Note: the PDK is modified. The flow below ran on IHP SG13G2 with a modified .lib file, in which the cells' delays, pin capacitances and power were randomly rescaled. The results are therefore not those of the original IHP SG13G2. The other PDK files (.lef, .gds, wire RC) are unchanged.

==> src/rtl/elastic_pkg.sv <==
// elastic_pkg: shared sizing helpers for the elastic join/add stage
package elastic_pkg;
  function automatic int occ_w(input int depth);
    return $clog2(depth) + 1;
  endfunction
  localparam int DEPTH_DEF = 2;
  localparam int OCC_W = occ_w(DEPTH_DEF);
endpackage

==> src/rtl/elastic_fifo.sv <==
// elastic_fifo: DEPTH-entry FIFO with registered head (clock, reset, push, ready -> din in, dout/valid/occupancy out)
module elastic_fifo
  import elastic_pkg::*;
#(
  parameter int W = 33,
  parameter int DEPTH = 2
) (
  input  logic                     clock,
  input  logic                     reset,
  input  logic                     push,
  input  logic                     ready,
  input  logic [W-1:0]             din,
  output logic [W-1:0]             dout,
  output logic                     valid,
  output logic [occ_w(DEPTH)-1:0]  occupancy
);
  localparam int AW = $clog2(DEPTH);
  localparam int OW = occ_w(DEPTH);
  logic [W-1:0] mem [DEPTH];
  logic [AW-1:0] wptr, rptr;
  logic pop;
  assign valid = occupancy != '0;
  assign pop = valid & ready;
  always_ff @(posedge clock)
    if (push) mem[wptr] <= din;
  always_ff @(posedge clock) begin
    if (reset) begin
      wptr <= '0;
      rptr <= '0;
      occupancy <= '0;
      dout <= '0;
    end else begin
      if (push) wptr <= wptr + AW'(1);
      if (pop) rptr <= rptr + AW'(1);
      occupancy <= occupancy + OW'(push) - OW'(pop);
      if (push && (occupancy == '0 || (pop && occupancy == OW'(1))))
        dout <= din;
      else if (pop && occupancy > OW'(1))
        dout <= mem[rptr + AW'(1)];
    end
  end
endmodule

==> src/rtl/elastic_join_add_n.sv <==
// elastic_join_add_n: joins NUM_IN valid/ready channels, adds operands + INCR, buffers sum/carry (in_data/in_valid/in_ready -> out_data/out_carry/out_valid/out_ready, occupancy)
module elastic_join_add_n
  import elastic_pkg::*;
#(
  parameter int WIDTH = 32,
  parameter int NUM_IN = 2,
  parameter logic [WIDTH-1:0] INCR = '0,
  parameter int DEPTH = 2
) (
  input  logic                     clock,
  input  logic                     reset,
  input  logic [NUM_IN*WIDTH-1:0]  in_data,
  input  logic [NUM_IN-1:0]        in_valid,
  output logic [NUM_IN-1:0]        in_ready,
  output logic [WIDTH-1:0]         out_data,
  output logic                     out_carry,
  output logic                     out_valid,
  input  logic                     out_ready,
  output logic [occ_w(DEPTH)-1:0]  occupancy
);
  localparam int SW = WIDTH + $clog2(NUM_IN + 1);
  typedef struct packed {
    logic carry;
    logic [WIDTH-1:0] data;
  } entry_t;
  logic [SW-1:0] full;
  logic push;
  entry_t din, head;
  always_comb begin
    full = SW'(INCR);
    for (int i = 0; i < NUM_IN; i++) full = full + SW'(in_data[i*WIDTH +: WIDTH]);
  end
  assign din = '{carry: |full[SW-1:WIDTH], data: full[WIDTH-1:0]};
  assign push = &in_valid & (occupancy != occ_w(DEPTH)'(DEPTH)) & ~reset;
  assign in_ready = {NUM_IN{push}};
  elastic_fifo #(.W($bits(entry_t)), .DEPTH(DEPTH)) u_fifo (
    .clock(clock),
    .reset(reset),
    .push(push),
    .ready(out_ready),
    .din(din),
    .dout(head),
    .valid(out_valid),
    .occupancy(occupancy)
  );
  assign out_data = head.data;
  assign out_carry = head.carry;
endmodule
==> config.mk <==
export PLATFORM = ihp-sg13g2
export DESIGN_NAME = elastic_join_add_n
export DESIGN_NICKNAME = d
export VERILOG_FILES = /design/src/rtl/elastic_pkg.sv /design/src/rtl/elastic_fifo.sv /design/src/rtl/elastic_join_add_n.sv
export SDC_FILE = /design/constraint.sdc
export NUM_CORES = 1
export LEC_CHECK = 0
export BUFFER_PORTS_ARGS = -buffer_cell sg13g2_buf_2
export CORE_ASPECT_RATIO = 1.4
export CORE_MARGIN = 20
export CORE_UTILIZATION = 45
export CTS_BUF_LIST = sg13g2_buf_2 sg13g2_buf_4 sg13g2_buf_8
export DETAILED_ROUTE_END_ITERATION = 6
export HOLD_SLACK_MARGIN = 0.12
export LIB_FILES = /design/modified/sg13g2_stdcell_typ_1p20V_25C.lib
export PLACE_DENSITY = 0.66
export SLEW_MARGIN = 5
export SYNTH_ARGS = -nofsm -noshare
export SYNTH_HDL_FRONTEND = slang
export SYNTH_SLANG_ARGS = --single-unit
==> constraint.sdc <==
create_clock -name clock -period 4.2 [get_ports clock]
set_input_delay 0.21 -clock clock [delete_from_list [all_inputs] [get_ports clock]]
set_output_delay 0.21 -clock clock [all_outputs]
set_load 0.01 [all_outputs]
==> ihp-sg13g2_excerpts/config.mk <==
# Some lines of ihp-sg13g2/config.mk
# The design's config.mk overrides what is set with ?=.
export DONT_USE_CELLS += \
sg13g2_lgcp_1 \
sg13g2_sighold \
sg13g2_slgcp_1 \
sg13g2_dfrbp_2
export IO_PLACER_V ?= Metal2
export IO_PLACER_H ?= Metal3
export MIN_ROUTING_LAYER    ?= Metal2
export MAX_ROUTING_LAYER    ?= Metal5
==> ihp-sg13g2_excerpts/tech.lef <==
# Some lines of ihp-sg13g2/lef/sg13g2_tech.lef
LAYER Metal2
  TYPE ROUTING ;
  DIRECTION VERTICAL ;
  PITCH 0.48 ;
  WIDTH 0.20 ;
END Metal2
LAYER Metal3
  TYPE ROUTING ;
  DIRECTION HORIZONTAL ;
  PITCH 0.42 ;
  WIDTH 0.20 ;
END Metal3
LAYER Metal4
  TYPE ROUTING ;
  DIRECTION VERTICAL ;
  PITCH 0.48 ;
  WIDTH 0.20 ;
END Metal4
LAYER Metal5
  TYPE ROUTING ;
  DIRECTION HORIZONTAL ;
  PITCH 0.42 ;
  WIDTH 0.20 ;
END Metal5
# Some lines of ihp-sg13g2/lef/sg13g2_stdcell.lef
SITE CoreSite
  CLASS CORE ;
  SIZE 0.48 BY 3.78 ;
END CoreSite
==> ihp-sg13g2_excerpts/setRC.tcl <==
# Some lines of ihp-sg13g2/setRC.tcl
# Resistance in kohm and capacitance in pF, per um of wire. Final timing uses extracted values instead.
set_layer_rc -layer Metal2 -resistance 2.53519E-03 -capacitance 1.69121E-04
set_layer_rc -layer Metal3 -resistance 1.54329E-03 -capacitance 1.82832E-04
set_layer_rc -layer Metal4 -resistance 6.31424E-04 -capacitance 1.66454E-04
set_layer_rc -layer Metal5 -resistance 6.84051E-04 -capacitance 8.57431E-05
set_wire_rc -signal -resistance 2.07259E-03 -capacitance 1.73072E-04
set_wire_rc -clock -resistance 2.48603E-03 -capacitance 1.44812E-04
==> ihp-sg13g2_excerpts/modified/cells.lib <==
/* modified .lib: these are not the original PDK's values */
/* An excerpt, not the whole library; the values are the modified ones that the flow read. Cells:
   for some kinds of gate, the type with the most instances after synthesis of the first run. It
   also covers part of the worst setup path after synthesis of the first run. Some of that path's
   arcs have their delay table, with only the index points near the path's slews and loads. Where
   several tables fit an arc's edges, the slowest sets its delay; tables that set no delay on this
   path are left out. The other tables are samples, cut to their first index points. Other cells,
   attributes and tables are omitted. */
/* /design/modified/sg13g2_stdcell_typ_1p20V_25C.lib (modified) */
library (sg13g2_stdcell_typ_1p20V_25C) {
  delay_model : table_lookup;
  capacitive_load_unit (1,pf);
  leakage_power_unit : "1pW";
  time_unit : "1ns";
  voltage_unit : "1V";
  nom_voltage : 1.2;
  power_lut_template (POWER_7x7ds1) {
    variable_1 : input_transition_time;
    variable_2 : total_output_net_capacitance;
  }
  lu_table_template (TIMING_DELAY_7x7ds1) {
    variable_1 : input_net_transition;
    variable_2 : total_output_net_capacitance;
  }
  power_lut_template (passive_POWER_7x1ds1) {
    variable_1 : input_transition_time;
  }
  cell (sg13g2_a21oi_1) {
    area : 9.072;
    cell_leakage_power : 163.702;
    pin (Y) {
      direction : "output";
      function : "!((A1*A2)+B1)";
    }
    pin (A1) {
      direction : "input";
      capacitance : 0.00283308;
    }
    pin (A2) {
      direction : "input";
      capacitance : 0.00286652;
    }
    pin (B1) {
      direction : "input";
      capacitance : 0.00270559;
    }
  }
  cell (sg13g2_a221oi_1) {
    area : 14.5152;
    pin (Y) {
      direction : "output";
      function : "!((A1*A2)+(B1*B2)+C1)";
      timing () {
        related_pin : "A2";
        timing_sense : negative_unate;
        timing_type : combinational;
        when : "(A1 * B1 * !B2 * !C1)";
        cell_rise (TIMING_DELAY_7x7ds1) {
          index_1 ("0.0966, 0.174, 0.3294");
          index_2 ("0.001, 0.0234");
          values ( \
            "0.270976, 0.636641", \
            "0.308399, 0.679264", \
            "0.364413, 0.756281" \
          );
        }
      }
    }
    pin (A1) {
      direction : "input";
      capacitance : 0.00278856;
    }
    pin (A2) {
      direction : "input";
      capacitance : 0.00282232;
    }
    pin (B1) {
      direction : "input";
      capacitance : 0.00274906;
    }
    pin (B2) {
      direction : "input";
      capacitance : 0.00283935;
    }
    pin (C1) {
      direction : "input";
      capacitance : 0.00268455;
    }
  }
  cell (sg13g2_and2_1) {
    area : 9.072;
    cell_leakage_power : 100.455;
    pin (X) {
      direction : "output";
      function : "(A*B)";
      timing () {
        related_pin : "A";
        timing_sense : positive_unate;
        timing_type : combinational;
        cell_rise (TIMING_DELAY_7x7ds1) {
          index_1 ("0.0186, 0.0966");
          index_2 ("0.001, 0.0234, 0.039");
          values ( \
            "0.0848608, 0.172905, 0.228845", \
            "0.126064, 0.215354, 0.271196" \
          );
        }
      }
    }
    pin (A) {
      direction : "input";
      capacitance : 0.00249171;
    }
    pin (B) {
      direction : "input";
      capacitance : 0.0024854;
    }
  }
  cell (sg13g2_buf_1) {
    area : 7.2576;
    cell_leakage_power : 141.206;
    pin (X) {
      direction : "output";
      function : "A";
    }
    pin (A) {
      direction : "input";
      capacitance : 0.00192388;
    }
  }
  cell (sg13g2_buf_2) {
    area : 9.072;
    pin (X) {
      direction : "output";
      function : "A";
      timing () {
        related_pin : "A";
        timing_sense : positive_unate;
        timing_type : combinational;
        cell_rise (TIMING_DELAY_7x7ds1) {
          index_1 ("0.174, 0.3294");
          index_2 ("0.001, 0.0468");
          values ( \
            "0.114201, 0.184716", \
            "0.148208, 0.222825" \
          );
        }
      }
    }
    pin (A) {
      direction : "input";
      capacitance : 0.00222637;
    }
  }
  cell (sg13g2_dfrbpq_1) {
    area : 48.9888;
    cell_leakage_power : 403.308;
    pin (Q) {
      direction : "output";
      function : "IQ";
      timing () {
        related_pin : "CLK";
        timing_sense : non_unate;
        timing_type : rising_edge;
        cell_rise (TIMING_DELAY_7x7ds1) {
          index_1 ("0.0186, 0.0966");
          index_2 ("0.001, 0.0234");
          values ( \
            "0.261041, 0.369999", \
            "0.323785, 0.433702" \
          );
        }
      }
    }
    pin (CLK) {
      direction : "input";
      capacitance : 0.00318513;
      internal_power () {
        rise_power (passive_POWER_7x1ds1) {
          index_1 ("0.0186, 0.0966");
          values ( \
            "0.0122619, 0.0118332" \
          );
        }
      }
    }
    pin (D) {
      direction : "input";
      capacitance : 0.00163256;
    }
    pin (RESET_B) {
      direction : "input";
      capacitance : 0.00584966;
    }
    ff (IQ,IQN) {
      clear : "RESET_B'";
      clocked_on : "CLK";
      next_state : "D";
    }
  }
  cell (sg13g2_inv_1) {
    area : 5.4432;
    cell_leakage_power : 63.0032;
    pin (Y) {
      direction : "output";
      function : "!(A)";
      timing () {
        related_pin : "A";
        timing_sense : negative_unate;
        timing_type : combinational;
        cell_rise (TIMING_DELAY_7x7ds1) {
          index_1 ("0.0186, 0.0966, 0.174");
          index_2 ("0.001, 0.0234, 0.039");
          values ( \
            "0.024472, 0.101027, 0.152483", \
            "0.0474017, 0.151581, 0.205087", \
            "0.0588566, 0.191626, 0.251372" \
          );
        }
      }
    }
    pin (A) {
      direction : "input";
      capacitance : 0.00278143;
    }
  }
  cell (sg13g2_mux2_1) {
    area : 18.144;
    cell_leakage_power : 204.461;
    pin (X) {
      direction : "output";
      function : "(!S*A0)+(S*A1)";
      timing () {
        related_pin : "S";
        timing_sense : negative_unate;
        timing_type : combinational;
        when : "(A0 * !A1)";
        cell_fall (TIMING_DELAY_7x7ds1) {
          index_1 ("0.0186, 0.0966");
          index_2 ("0.001, 0.0234");
          values ( \
            "0.198208, 0.292698", \
            "0.245949, 0.340336" \
          );
        }
      }
    }
    pin (A0) {
      direction : "input";
      capacitance : 0.00289177;
    }
    pin (A1) {
      direction : "input";
      capacitance : 0.00299999;
    }
    pin (S) {
      direction : "input";
      capacitance : 0.00525232;
    }
  }
  cell (sg13g2_nand2_1) {
    area : 7.2576;
    cell_leakage_power : 71.4961;
    pin (Y) {
      direction : "output";
      function : "!(A*B)";
      internal_power () {
        related_pin : "B";
        rise_power (POWER_7x7ds1) {
          index_1 ("0.0186, 0.0966, 0.174");
          index_2 ("0.001, 0.0234, 0.039");
          values ( \
            "0.00235932, 0.00253777, 0.00250792", \
            "0.00217481, 0.00237313, 0.00237941", \
            "0.00231552, 0.00229854, 0.00234342" \
          );
        }
      }
    }
    pin (A) {
      direction : "input";
      capacitance : 0.00274163;
    }
    pin (B) {
      direction : "input";
      capacitance : 0.00282921;
    }
  }
  cell (sg13g2_nand3_1) {
    area : 9.072;
    pin (Y) {
      direction : "output";
      function : "!(A*B*C)";
      timing () {
        related_pin : "C";
        timing_sense : negative_unate;
        timing_type : combinational;
        cell_fall (TIMING_DELAY_7x7ds1) {
          index_1 ("0.0186, 0.0966, 0.174");
          index_2 ("0.001, 0.0234");
          values ( \
            "0.0914418, 0.308021", \
            "0.132629, 0.358021", \
            "0.159822, 0.400293" \
          );
        }
      }
    }
    pin (A) {
      direction : "input";
      capacitance : 0.00273578;
    }
    pin (B) {
      direction : "input";
      capacitance : 0.00285902;
    }
    pin (C) {
      direction : "input";
      capacitance : 0.00283021;
    }
  }
  cell (sg13g2_nor2_1) {
    area : 7.2576;
    cell_leakage_power : 55.5587;
    pin (Y) {
      direction : "output";
      function : "!(A+B)";
    }
    pin (A) {
      direction : "input";
      capacitance : 0.00361841;
    }
    pin (B) {
      direction : "input";
      capacitance : 0.00347368;
    }
  }
  cell (sg13g2_nor3_1) {
    area : 9.072;
    pin (Y) {
      direction : "output";
      function : "!(A+B+C)";
      timing () {
        related_pin : "C";
        timing_sense : negative_unate;
        timing_type : combinational;
        cell_fall (TIMING_DELAY_7x7ds1) {
          index_1 ("0.174, 0.3294, 0.6408, 1.263");
          index_2 ("0.001, 0.0234");
          values ( \
            "0.108855, 0.279892", \
            "0.136861, 0.372918", \
            "0.171307, 0.508078", \
            "0.207087, 0.690612" \
          );
        }
      }
    }
    pin (A) {
      direction : "input";
      capacitance : 0.00358307;
    }
    pin (B) {
      direction : "input";
      capacitance : 0.00359649;
    }
    pin (C) {
      direction : "input";
      capacitance : 0.00344952;
    }
  }
  cell (sg13g2_o21ai_1) {
    area : 9.072;
    cell_leakage_power : 107.644;
    pin (Y) {
      direction : "output";
      function : "!((A1+A2)*B1)";
      timing () {
        related_pin : "A1";
        timing_sense : negative_unate;
        timing_type : combinational;
        cell_rise (TIMING_DELAY_7x7ds1) {
          index_1 ("0.0186, 0.0966");
          index_2 ("0.001, 0.0234");
          values ( \
            "0.102267, 0.342149", \
            "0.145883, 0.391729" \
          );
        }
      }
      internal_power () {
        related_pin : "B1";
        rise_power (POWER_7x7ds1) {
          index_1 ("0.0186, 0.0966, 0.174");
          index_2 ("0.001, 0.0234, 0.039");
          values ( \
            "0.00132913, 0.00173218, 0.0017262", \
            "0.00120876, 0.00154695, 0.00157753", \
            "0.00132513, 0.00143342, 0.00154043" \
          );
        }
      }
    }
    pin (A1) {
      direction : "input";
      capacitance : 0.00269724;
    }
    pin (A2) {
      direction : "input";
      capacitance : 0.00267248;
    }
    pin (B1) {
      direction : "input";
      capacitance : 0.0025677;
    }
  }
  cell (sg13g2_or2_1) {
    area : 9.072;
    cell_leakage_power : 76.9797;
    pin (X) {
      direction : "output";
      function : "(A+B)";
    }
    pin (A) {
      direction : "input";
      capacitance : 0.00224656;
    }
    pin (B) {
      direction : "input";
      capacitance : 0.00209038;
    }
  }
  cell (sg13g2_or3_2) {
    area : 14.5152;
    pin (X) {
      direction : "output";
      function : "(A+B+C)";
      timing () {
        related_pin : "A";
        timing_sense : positive_unate;
        timing_type : combinational;
        cell_fall (TIMING_DELAY_7x7ds1) {
          index_1 ("0.0966, 0.174");
          index_2 ("0.001, 0.0468");
          values ( \
            "0.272136, 0.399967", \
            "0.300591, 0.42889" \
          );
        }
      }
    }
    pin (A) {
      direction : "input";
      capacitance : 0.00235298;
    }
    pin (B) {
      direction : "input";
      capacitance : 0.0022946;
    }
    pin (C) {
      direction : "input";
      capacitance : 0.00218101;
    }
  }
  cell (sg13g2_tiehi) {
    area : 7.2576;
    cell_leakage_power : 49.9368;
    pin (L_HI) {
      direction : "output";
      function : "1";
    }
  }
  cell (sg13g2_xnor2_1) {
    area : 14.5152;
    cell_leakage_power : 222.034;
    pin (Y) {
      direction : "output";
      function : "!(A^B)";
      timing () {
        related_pin : "A";
        timing_sense : non_unate;
        timing_type : combinational;
        cell_rise (TIMING_DELAY_7x7ds1) {
          index_1 ("0.0186, 0.0966, 0.174");
          index_2 ("0.001, 0.0234");
          values ( \
            "0.0957371, 0.32809", \
            "0.144211, 0.384706", \
            "0.174323, 0.433606" \
          );
        }
      }
    }
    pin (A) {
      direction : "input";
      capacitance : 0.00624019;
    }
    pin (B) {
      direction : "input";
      capacitance : 0.00564802;
    }
  }
}
Results with the modified .lib:
# Use of the excerpt's cells after synthesis of the first run
# synth_cells_by_type
cell_type,count,area_um2
nand2_1,114,827.4
o21ai_1,111,1007.0
dfrbpq_1,103,5045.8
nor2_1,78,566.1
buf_1,76,551.6
a21oi_1,75,680.4
xnor2_1,39,566.1
mux2_1,26,471.7
nor3_1,23,208.7
inv_1,23,125.2
nand3_1,22,199.6
a221oi_1,14,203.2
or2_1,10,90.7
and2_1,9,81.6
or3_2,1,14.5
buf_2,1,9.1
tiehi,1,7.3
other types (17),150,1855.5
all cells,876,12511.4

# Worst setup path after synthesis of the first run, arc by arc
# OpenSTA, ideal clock, no wires.
# synth_path_start
path_kind,input -> register
input_arrival_ns,0.2100
# synth_arcs
cell_type,arc,edge_in_out,in_slew_ns,fanout,output_load_pF,cell_delay_ns
nand3_1,C to Y,rise to fall,0.0000,2,0.0056,0.1257
a221oi_1,B2 to Y,fall to rise,0.1104,4,0.0134,0.4588
nor3_1,C to Y,rise to fall,0.4308,2,0.0060,0.2078
or3_2,A to X,fall to fall,0.1704,1,0.0072,0.3165
buf_8,A to X,fall to fall,0.0694,7,0.0197,0.0911
a21oi_1,A1 to Y,fall to rise,0.0240,3,0.0093,0.1777
a21oi_1,A2 to Y,rise to fall,0.2027,1,0.0028,0.1928
a221oi_1,A2 to Y,fall to rise,0.1144,1,0.0023,0.3003
buf_2,A to X,rise to rise,0.1881,4,0.0162,0.1407
mux2_1,S to X,rise to fall,0.0491,2,0.0063,0.2391
o21ai_1,A1 to Y,fall to rise,0.0665,1,0.0029,0.1498
a21oi_1,A2 to Y,rise to fall,0.1249,1,0.0016,0.1503
# synth_capture
arrival_ns,2.7606
t_required_ns,3.9611
setup_slack_ns,1.2005

Results with the modified .lib:
==> results.cfg, run 1 <==
[drt]
first_iter_violations = 250
drc = 0
route.metal4.wl_um = 563
final_antenna_net_count = 0
dr_wl_metal3_mm = 10.9
num_vias = 6130
top_layer_used = Metal4
first_pass_iters = 4
wl_mm = 24.6
wl_per_cell_um = 22.8
via_per_inst = 5.68
wl_metal2_mm = 13.2

[worst_setup_path]
cp.arrival_ps = 3680
worstRegToRegCells = 9
end_kind = flip-flop
critical_path_class = input pin to flip-flop
cp-endpoint = u_fifo.mem[1][31]$_DFFE_PP_
r2r_end = u_fifo.mem[1][11]$_DFFE_PP_
r2r-start = u_fifo.occupancy[0]$_SDFF_PP0_
r2r_slack_ps = 1270
cp.required_ps = 4180
path_max_fanout = 6
startpoint = in_data[32]
worstSetupStartpointType = input pin

[power]
power_switching_uw = 551
max-vdd-ir-drop_uv = 3790
total_power_uw = 2910
pwr-share-seq_pct = 61.6
clkPwrFrac_pct = 23.0
p_sw_share_pct = 18.9
p_per_area_mw_per_mm2 = 203
p_leak_uw = 0.754
power.internal_uw = 2360
combinationalPowerShare_pct = 15.4

[finish]
num_antenna_cells = 0
multiInputGateArea_mm2 = 0.00647
register_area_mm2 = 0.00505
nets = 1141
layout-drive-gt1-share_pct = 12.7
design_area_mm2 = 0.0143
area.growth.synth_to_final_pct = 14.4
fillers = 1643
post-route-util_pct = 52.8

[run_status]
violations = max-fanout violations
status = finished with violations

[die]
taps = 0
die_h_um = 237
fp.coreArea_mm2 = 0.0271
rows = 51
start_util_pct = 46.1
die_x_um = 181
die_area_mm2 = 0.0429
boundaryPins = 107

[yosys]
syn_inst = 876
yosysUniqueCellTypes = 34
synthesis.area_mm2 = 0.0125
ys_seq_area_share_pct = 40.3
synth_top_flop_cell = dfrbpq_1
ys_top_cells_by_count = nand2_1 (114), o21ai_1 (111), dfrbpq_1 (103)
synth_most_common_cell = nand2_1
ys_warn_count = 1
ys_top_cells_by_area = dfrbpq_1 (40%), o21ai_1 (8.0%), nand2_1 (6.6%)
ys_ff_latch = 103
synth_largest_area_cell = dfrbpq_1
netlist.area_leader.share_pct = 40.3
post_synth.cell_area_avg_um2 = 14.3

[sta]
min_period_ps = 3700
rsz0062_at_grt = false
finalHoldViolCount = 0
max_slew_margin_pct = 68.8
tightest_slew_ps = 784
skew_ps = 5.99
fin_tns_setup_ps = 0
drv_slew = 0
fmax_mhz = 270
setup_viol = 0
drv_fanout = 1
final.period_utilization_pct = 88.0

[place]
dp_hpwl_mm = 19.7
numPortBuffers = 106
place_area_mm2 = 0.0138
gp_congestion = 0.547

[clocking]
postCtsSetupRepairBufs = 0
cts_hold_buf = 0
cts.htree.levels = 4
cts_sinks = 103
numCtsBuffers = 17
cts_tree = built
clk_pin_slew_ps = 30
clock_path_buffers = 2
cts_root_buffer = buf_8
clkLatencyLatePin_ps = 220
post_cts_resized = 0

[global_route]
grt_pass1_wl_mm = 38.9
antenna_found_initial = 0
grt_pass1_vias = 6205
grt_max_degree = 17
overflow = 0
grt_usage_pct = 7.84

[flow_run]
drv_cap = 0

[min_path]
hold_path_class = input pin to flip-flop
-- metal layers --
metal   vias up  GRT usage (%)
Metal3       77           12.4
Metal5        -              0
Metal2     2709           20.0
Metal4        0              0
Metal1     3344              -
-- sequential cells by signal, summed over array words and instances, names as in the netlist --
register	cells
u_fifo.mem	66
u_fifo.dout	33
u_fifo.occupancy	2
u_fifo.rptr	1
u_fifo.wptr	1
-- power by group through the flow --
| stage | Clock [uW] | Sequential (uW) | Combinational [uW] |
|---|---|---|---|
| after detailed placement | 0 | 1810 | 447 |
| after global placement | 0 | 1810 | 439 |
| after CTS | 679 | 1800 | 450 |
| after global routing | 713 | 1810 | 504 |
| after floorplan | 0 | 1790 | 344 |
| final | 670 | 1790 | 448 |
-- placed cells by master (no fill, tap or decap) --
| cell | Yosys | final |
|---|---|---|
| nor4_1 | 10 | 10 |
| o21ai_1 | 111 | 111 |
| and4_1 | 4 | 4 |
| or3_2 | 1 | 1 |
| nand2b_1 | 26 | 26 |
| a221oi_1 | 14 | 14 |
| or2_1 | 10 | 10 |
| nand3_1 | 22 | 22 |
| nor3_2 | 2 | 2 |
| nor2b_1 | 23 | 23 |
| inv_1 | 23 | 23 |
| xnor2_1 | 39 | 39 |
| and2_1 | 9 | 9 |
| xor2_1 | 18 | 18 |
| nand4_1 | 5 | 5 |
| a21o_1 | 15 | 15 |
| buf_1 | 76 | 59 |
| a22oi_1 | 18 | 18 |
| a21oi_2 | 2 | 2 |
| or3_1 | 8 | 8 |
| tiehi | 1 | 103 |
| mux2_1 | 26 | 26 |
| nand3b_1 | 2 | 2 |
| and3_1 | 3 | 3 |
| a21oi_1 | 75 | 75 |
| buf_2 | 1 | 106 |
| nand2_1 | 114 | 114 |
| dfrbpq_1 | 103 | 103 |
| buf_4 | 3 | 9 |
| nor2_1 | 78 | 78 |
| buf_8 | 9 | 17 |
| or4_1 | 1 | 1 |
| nor3_1 | 23 | 23 |
-- cell type report --
cell class	instances	area share [%]
inverter	23	0.875
sequential	103	35.3
tie	103	5.22
multi-input combinational	659	45.2
clock buffer	26	3.71
timing repair buffer	165	9.71
-- logic make-up (layout without fill, tap and decap cells) --
kind of cell / Yosys count / after routing / synth area share [%]
AO/OA/AOI/OAI: 235 / 235 / 18.4
XOR/XNOR: 57 / 57 / 6.61
multiplexers: 26 / 26 / 3.77
buffers and inverters: 113 / 214 / 7.89
other: 1 / 103 / 0.0580
flip-flops: 103 / 103 / 40.3
AND/OR/NAND/NOR: 341 / 341 / 22.9
-- how the worst min path moves through the flow --
stage          cells past startpoint                   startpoint                              to  slack [ps]
2_1_floorplan                      2  u_fifo.mem[1][12]$_DFFE_PP_     u_fifo.mem[1][12]$_DFFE_PP_         450
3_3_place_gp                       2  u_fifo.mem[1][27]$_DFFE_PP_     u_fifo.mem[1][27]$_DFFE_PP_         470
3_5_place_dp                       2  u_fifo.mem[1][12]$_DFFE_PP_     u_fifo.mem[1][12]$_DFFE_PP_         480
4_1_cts                            3                    out_ready  u_fifo.occupancy[1]$_SDFF_PP0_         390
5_1_grt                            3                    out_ready  u_fifo.occupancy[1]$_SDFF_PP0_         390
6_report                           3                    out_ready  u_fifo.occupancy[1]$_SDFF_PP0_         400
-- metrics by stage --
step | cells | hold WS, ps | worst slack (ps)
floorplan | 978 | 450 | 1200
global placement | 1053 | 471 | 238
detailed placement | 1053 | 479 | 163
CTS | 1079 | 389 | 401
global route | 1079 | 387 | 34.4
finish | 1079 | 401 | 502
-- critical path, cell delays in order --
cell	delay [ps]
buf_2	70
nand3_1	170
a221oi_1	610
nor3_1	280
nor3_1	370
buf_1	160
o21ai_1	110
buf_1	130
a21oi_2	300
o21ai_1	400
o21ai_1	360
a21o_1	360
nand3_1	120
Note: power is estimated with default switching activity, not from simulation.
==> run 2, diff against run 1 <==
--- a/config.mk
+++ b/config.mk
@@ -6,7 +6,7 @@
 export NUM_CORES = 1
 export LEC_CHECK = 0
 export BUFFER_PORTS_ARGS = -buffer_cell sg13g2_buf_2
-export CORE_ASPECT_RATIO = 1.4
+export CORE_ASPECT_RATIO = 1.75
 export CORE_MARGIN = 20
 export CORE_UTILIZATION = 45
 export CTS_BUF_LIST = sg13g2_buf_2 sg13g2_buf_4 sg13g2_buf_8
==> constraint.sdc (replaced) <==
create_clock -name clock -period 3.9 [get_ports clock]
set_input_delay 0.195 -clock clock [delete_from_list [all_inputs] [get_ports clock]]
set_output_delay 0.195 -clock clock [all_outputs]
set_load 0.01 [all_outputs]
Results with the modified .lib:
==> run 2 against run 1 <==
The flow still finishes with violations (max-fanout violations). First-iteration DRC count increased by 12%. Sequential power up 8%. Critical path depth is 1 lower. Wire length is 0.65% lower. Die area grew 0.78%. Critical endpoint is now u_fifo.dout[24]$_SDFFE_PP0P_.
==> results.cfg, run 2 (synthesis gave the netlist of run 1 again) <==
[power]
clkPwrFrac_pct = 23.0
p_per_area_mw_per_mm2 = 218
p_sw_share_pct = 18.8
combinationalPowerShare_pct = 15.5
max-vdd-ir-drop_uv = 4940
power.internal_uw = 2540
p_leak_uw = 0.751
power_switching_uw = 589
pwr-share-seq_pct = 61.6

[worst_setup_path]
path_cells = buf_2, nand3_1, a221oi_1, nor3_1, or3_2, a21oi_1, a21oi_1, a221oi_1, buf_1, a21o_1, and4_1, a21o_1
slowest_delay_ps = 450
path_max_fanout = 7
end_kind = flip-flop
worstSetupStartpointType = input pin
startpoint = in_data[32]
crit_slowest_cell = a221oi_1
r2r_end = u_fifo.mem[0][31]$_DFFE_PP_
r2r-start = u_fifo.occupancy[0]$_SDFF_PP0_
worstRegToRegCells = 6
critical_path_class = input pin to flip-flop
cp-endpoint = u_fifo.dout[24]$_SDFFE_PP0P_
cp.required_ps = 3910
cp.arrival_ps = 3330
r2r_slack_ps = 1120

[finish]
num_antenna_cells = 0
layout-drive-gt1-share_pct = 12.6
largest_reg_flops = 66
reg_top3 = u_fifo.mem: 66 flops, u_fifo.dout: 33 flops, u_fifo.occupancy: 2 flops
top_register = u_fifo.mem
fillers = 1639
nets = 1148
area.growth.synth_to_final_pct = 14.8
final_common_cell = nand2_1
layout_common_cells = nand2_1 (114), o21ai_1 (111), buf_2 (106)

[place]
gp_congestion = 0.550
numPortBuffers = 106
dp_hpwl_mm = 19.9
pre_cts_ws_ps = 321

[sta]
fin_tns_setup_ps = 0
finalHoldViolCount = 0
skew_ps = 6.56
tightest_slew_ps = 675
final.period_utilization_pct = 85.2
finalWorstSetupSlack_ps = 577
min_period_ps = 3320
rsz0062_at_grt = false
fmax_mhz = 301
max_slew_margin_pct = 73.1
drv_slew = 0
setup_viol = 0
drv_fanout = 1

[clocking]
postCtsSetupRepairBufs = 0
cts_hold_buf = 0
numCtsBuffers = 17
cts_root_buffer = buf_8
clk_pin_slew_ps = 30
post_cts_resized = 0
clkLatencyLatePin_ps = 220
cts.htree.levels = 4
cts_tree = built
clock_path_buffers = 2
cts_sinks = 103

[drt]
wl_metal2_mm = 13.4
wl_mm = 24.5
drc = 0
num_vias = 6161
first_pass_iters = 5
dr_wl_metal3_mm = 10.5
route.metal4.wl_um = 509
final_antenna_net_count = 0
via_per_inst = 5.67
wl_per_cell_um = 22.5
first_iter_violations = 281

[die]
fp.coreArea_mm2 = 0.0271
die_x_um = 166
taps = 0
rows = 57
die_h_um = 261
die_area_mm2 = 0.0433
start_util_pct = 46.2
boundaryPins = 107

[global_route]
grt_pass1_vias = 6287
grt_usage_pct = 7.78
overflow = 0
antenna_found_initial = 0
grt_max_degree = 17
grt_pass1_wl_mm = 39.5

[run_status]
violations = max-fanout violations
status = finished with violations

[flow_run]
drv_cap = 0

[min_path]
hold_path_class = input pin to flip-flop
[run 2: critical path, delay by kind of cell]
family	cells	cell delay (ps)
compound gates	6	1820
buf+inv	2	230
simple gates	4	1090
[run 2: layer usage]
metal   vias up  GRT usage [%]  share of wire, %
Metal1     3355              -                 -
Metal2     2733           20.2                55
Metal3       73           11.9                43
Metal4        0         0.0933               2.1
Metal5        -              0                 0
[run 2: worst min path at each step]
stage	cells after the start	slack, ps	from	end
after detailed placement	2	480	u_fifo.mem[0][12]$_DFFE_PP_	u_fifo.mem[0][12]$_DFFE_PP_
after floorplan	2	450	u_fifo.mem[1][12]$_DFFE_PP_	u_fifo.mem[1][12]$_DFFE_PP_
after global routing	3	400	out_ready	u_fifo.occupancy[1]$_SDFF_PP0_
after global placement	2	470	u_fifo.mem[0][4]$_DFFE_PP_	u_fifo.mem[0][4]$_DFFE_PP_
after CTS	3	390	out_ready	u_fifo.occupancy[1]$_SDFF_PP0_
final	3	400	reset	u_fifo.wptr$_SDFFE_PP0P_
[run 2: area by class of cell]
cell class,instances,area (um^2),share of cell area [%]
Tie cell,103,748,5.20
Clock buffer,26,532,3.70
Multi-Input combinational cell,659,6470,45.1
Sequential cell,103,5050,35.1
Timing Repair Buffer,172,1440,10.0
Inverter,23,125,0.872
[run 2: stage by stage]
step	total power, uW	cell area, um^2	util (%)	std cells	hold slack [ps]
after floorplan	2300	13300	-	978	450
after global placement	2420	13800	51.0	1060	470
after detailed placement	2430	13800	51.0	1060	480
after CTS	3150	14400	53.0	1086	389
after global routing	3260	14400	53.0	1086	399
final	3130	14400	53.0	1086	402
[run 2: power groups by stage]
stage          combinational, uW  clock (uW)  sequential (uW)
6_report                     485         719             1930
4_1_cts                      486         731             1930
2_1_floorplan                370           0             1930
5_1_grt                      548         767             1950
3_5_place_dp                 484           0             1950
3_3_place_gp                 477           0             1950
==> run 3, diff against run 2 <==
==> constraint.sdc (replaced) <==
create_clock -name clock -period 3.5 [get_ports clock]
set_input_delay 0.175 -clock clock [delete_from_list [all_inputs] [get_ports clock]]
set_output_delay 0.175 -clock clock [all_outputs]
set_load 0.01 [all_outputs]
Results with the modified .lib:
==> run 3 against run 2 <==
The run still ends with max-fanout violations unresolved. Non-clock buffer count rose by 10. Wire length rose by 0.67%. Die area did not move. Clock power rose by 12%. Sequential power rose by 11%. Via count fell by 0.16%. Final area rose by 0.57%. Power rose by 12%. Setup slack got worse by 210 ps. Sequential cell count did not move. Core utilization rose by 0.30 points. First-iteration DRC count rose by 2.8%. Largest cell class unchanged.
==> results.cfg, run 3 (synthesis gave the netlist of run 1 again) <==
[worst_setup_path]
worstSetupStartpointType = input pin
end_kind = flip-flop
cp.required_ps = 3480
worstRegToRegCells = 9
r2r_slack_ps = 1020
critical_path_class = input pin to flip-flop
r2r-start = u_fifo.occupancy[0]$_SDFF_PP0_
startpoint = in_data[32]
r2r_end = u_fifo.dout[10]$_SDFFE_PP0P_
path_max_fanout = 7
cp.arrival_ps = 3110

[global_route]
grt_max_degree = 17
grt_pass1_vias = 6182
overflow = 0
grt_pass1_wl_mm = 39.3
antenna_found_initial = 0
grt_usage_pct = 7.77

[die]
boundaryPins = 107
taps = 0
start_util_pct = 46.2
rows = 57
fp.coreArea_mm2 = 0.0271
die_area_mm2 = 0.0433
die_h_um = 261
die_x_um = 166

[finish]
nets = 1158
register_area_mm2 = 0.00505
fillers = 1666
layout_common_cells = nand2_1 (114), o21ai_1 (111), buf_2 (111)
multiInputGateArea_mm2 = 0.00647
largest_reg_flops = 66
final_common_cell = nand2_1
num_antenna_cells = 0
post-route-util_pct = 53.3
layout-drive-gt1-share_pct = 13.0
top_register = u_fifo.mem
area.growth.synth_to_final_pct = 15.4
reg_top3 = u_fifo.mem: 66 flops, u_fifo.dout: 33 flops, u_fifo.occupancy: 2 flops

[power]
combinationalPowerShare_pct = 15.7
p_per_area_mw_per_mm2 = 243
power_switching_uw = 667
power.internal_uw = 2840
max-vdd-ir-drop_uv = 5930
pwr-share-seq_pct = 61.3
p_leak_uw = 0.744
p_sw_share_pct = 19.0
clkPwrFrac_pct = 23.0

[clocking]
clkLatencyLatePin_ps = 220
post_cts_resized = 0
numCtsBuffers = 17
cts_hold_buf = 0
cts_tree = built
postCtsSetupRepairBufs = 0
cts.htree.levels = 4
clock_path_buffers = 2
cts_root_buffer = buf_8
clk_pin_slew_ps = 30
cts_sinks = 103

[drt]
via_per_inst = 5.61
num_vias = 6151
drc = 0
wl_mm = 24.6
first_iter_violations = 289
final_antenna_net_count = 0
wl_per_cell_um = 22.5
first_pass_iters = 4

[place]
dp_hpwl_mm = 20.0
gp_congestion = 0.534
numPortBuffers = 106

[sta]
setup_viol = 0
finalHoldViolCount = 0
fmax_mhz = 319
final.period_utilization_pct = 89.6
hold_ws_ps = 195
min_period_ps = 3140
tightest_slew_ps = 553
drv_slew = 0
rsz0062_at_grt = false
skew_ps = 5.72
max_slew_margin_pct = 77.9
drv_fanout = 1
fin_tns_setup_ps = 0

[min_path]
hold_path_class = input pin to flip-flop
min_to = u_fifo.dout[29]$_SDFFE_PP0P_
hold_path_startpoint = reset
hold_depth = 2

[flow_run]
drv_cap = 0

[run_status]
violations = max-fanout violations
status = finished with violations
run 3: changes by cell type in the layout (fill, tap and decap cells not counted):
cell   before  now
buf_1      66   71
buf_2     106  111
run 3: final cells by class:
| cell class | count | share of cell area, % |
|---|---|---|
| tie | 103 | 5.18 |
| inverter | 23 | 0.867 |
| timing repair buffer | 182 | 10.5 |
| clock buffer | 26 | 3.68 |
| sequential | 103 | 34.9 |
| multi-input combinational | 659 | 44.8 |
run 3: worst max path at each step:
| stage | end | slack, ps | cells past startpoint |
|---|---|---|---|
| floorplan | u_fifo.dout[23]$_SDFFE_PP0P_ | 540 | 12 |
| global route | u_fifo.dout[31]$_SDFFE_PP0P_ | 80 | 15 |
| global placement | u_fifo.mem[1][11]$_DFFE_PP_ | 60 | 12 |
| CTS | u_fifo.mem[1][11]$_DFFE_PP_ | 220 | 12 |
| finish | u_fifo.mem[1][11]$_DFFE_PP_ | 360 | 13 |
| detailed placement | u_fifo.mem[1][11]$_DFFE_PP_ | -8 | 12 |
run 3: per-stage QoR:
stage | area, um^2 | worst slack [ps] | power [uW] | std cells
finish | 14400 | 363 | 3510 | 1096
global route | 14400 | 80.1 | 3650 | 1096
CTS | 14400 | 217 | 3530 | 1094
detailed placement | 13900 | -8.15 | 2720 | 1068
global placement | 13900 | 56.5 | 2710 | 1068
floorplan | 13300 | 536 | 2560 | 978
run 3: routing by layer:
metal	vias up	global-route usage, %	wire (um)
Metal1	3373	-	-
Metal2	2709	20.0	13600
Metal3	69	11.9	10500
Metal4	0	0.0829	512
Metal5	-	0	0
run 3: power by group through the flow:
stage                     registers (uW)  clock network, uW  logic, uW
final                               2150                806        552
after global routing                2170                863        621
after floorplan                     2150                  0        412
after CTS                           2150                823        551
after detailed placement            2170                  0        548
after global placement              2170                  0        539
run 3: critical path: stages:
cell and delay, ps:
buf_2 70, a21oi_1 180, a221oi_1 130, buf_1 130, nor3_1 390, or3_2 400, nand3_1 200, a221oi_1 290
buf_2 150, o21ai_1 90, a221oi_1 500, nor3_2 230, o21ai_1 190
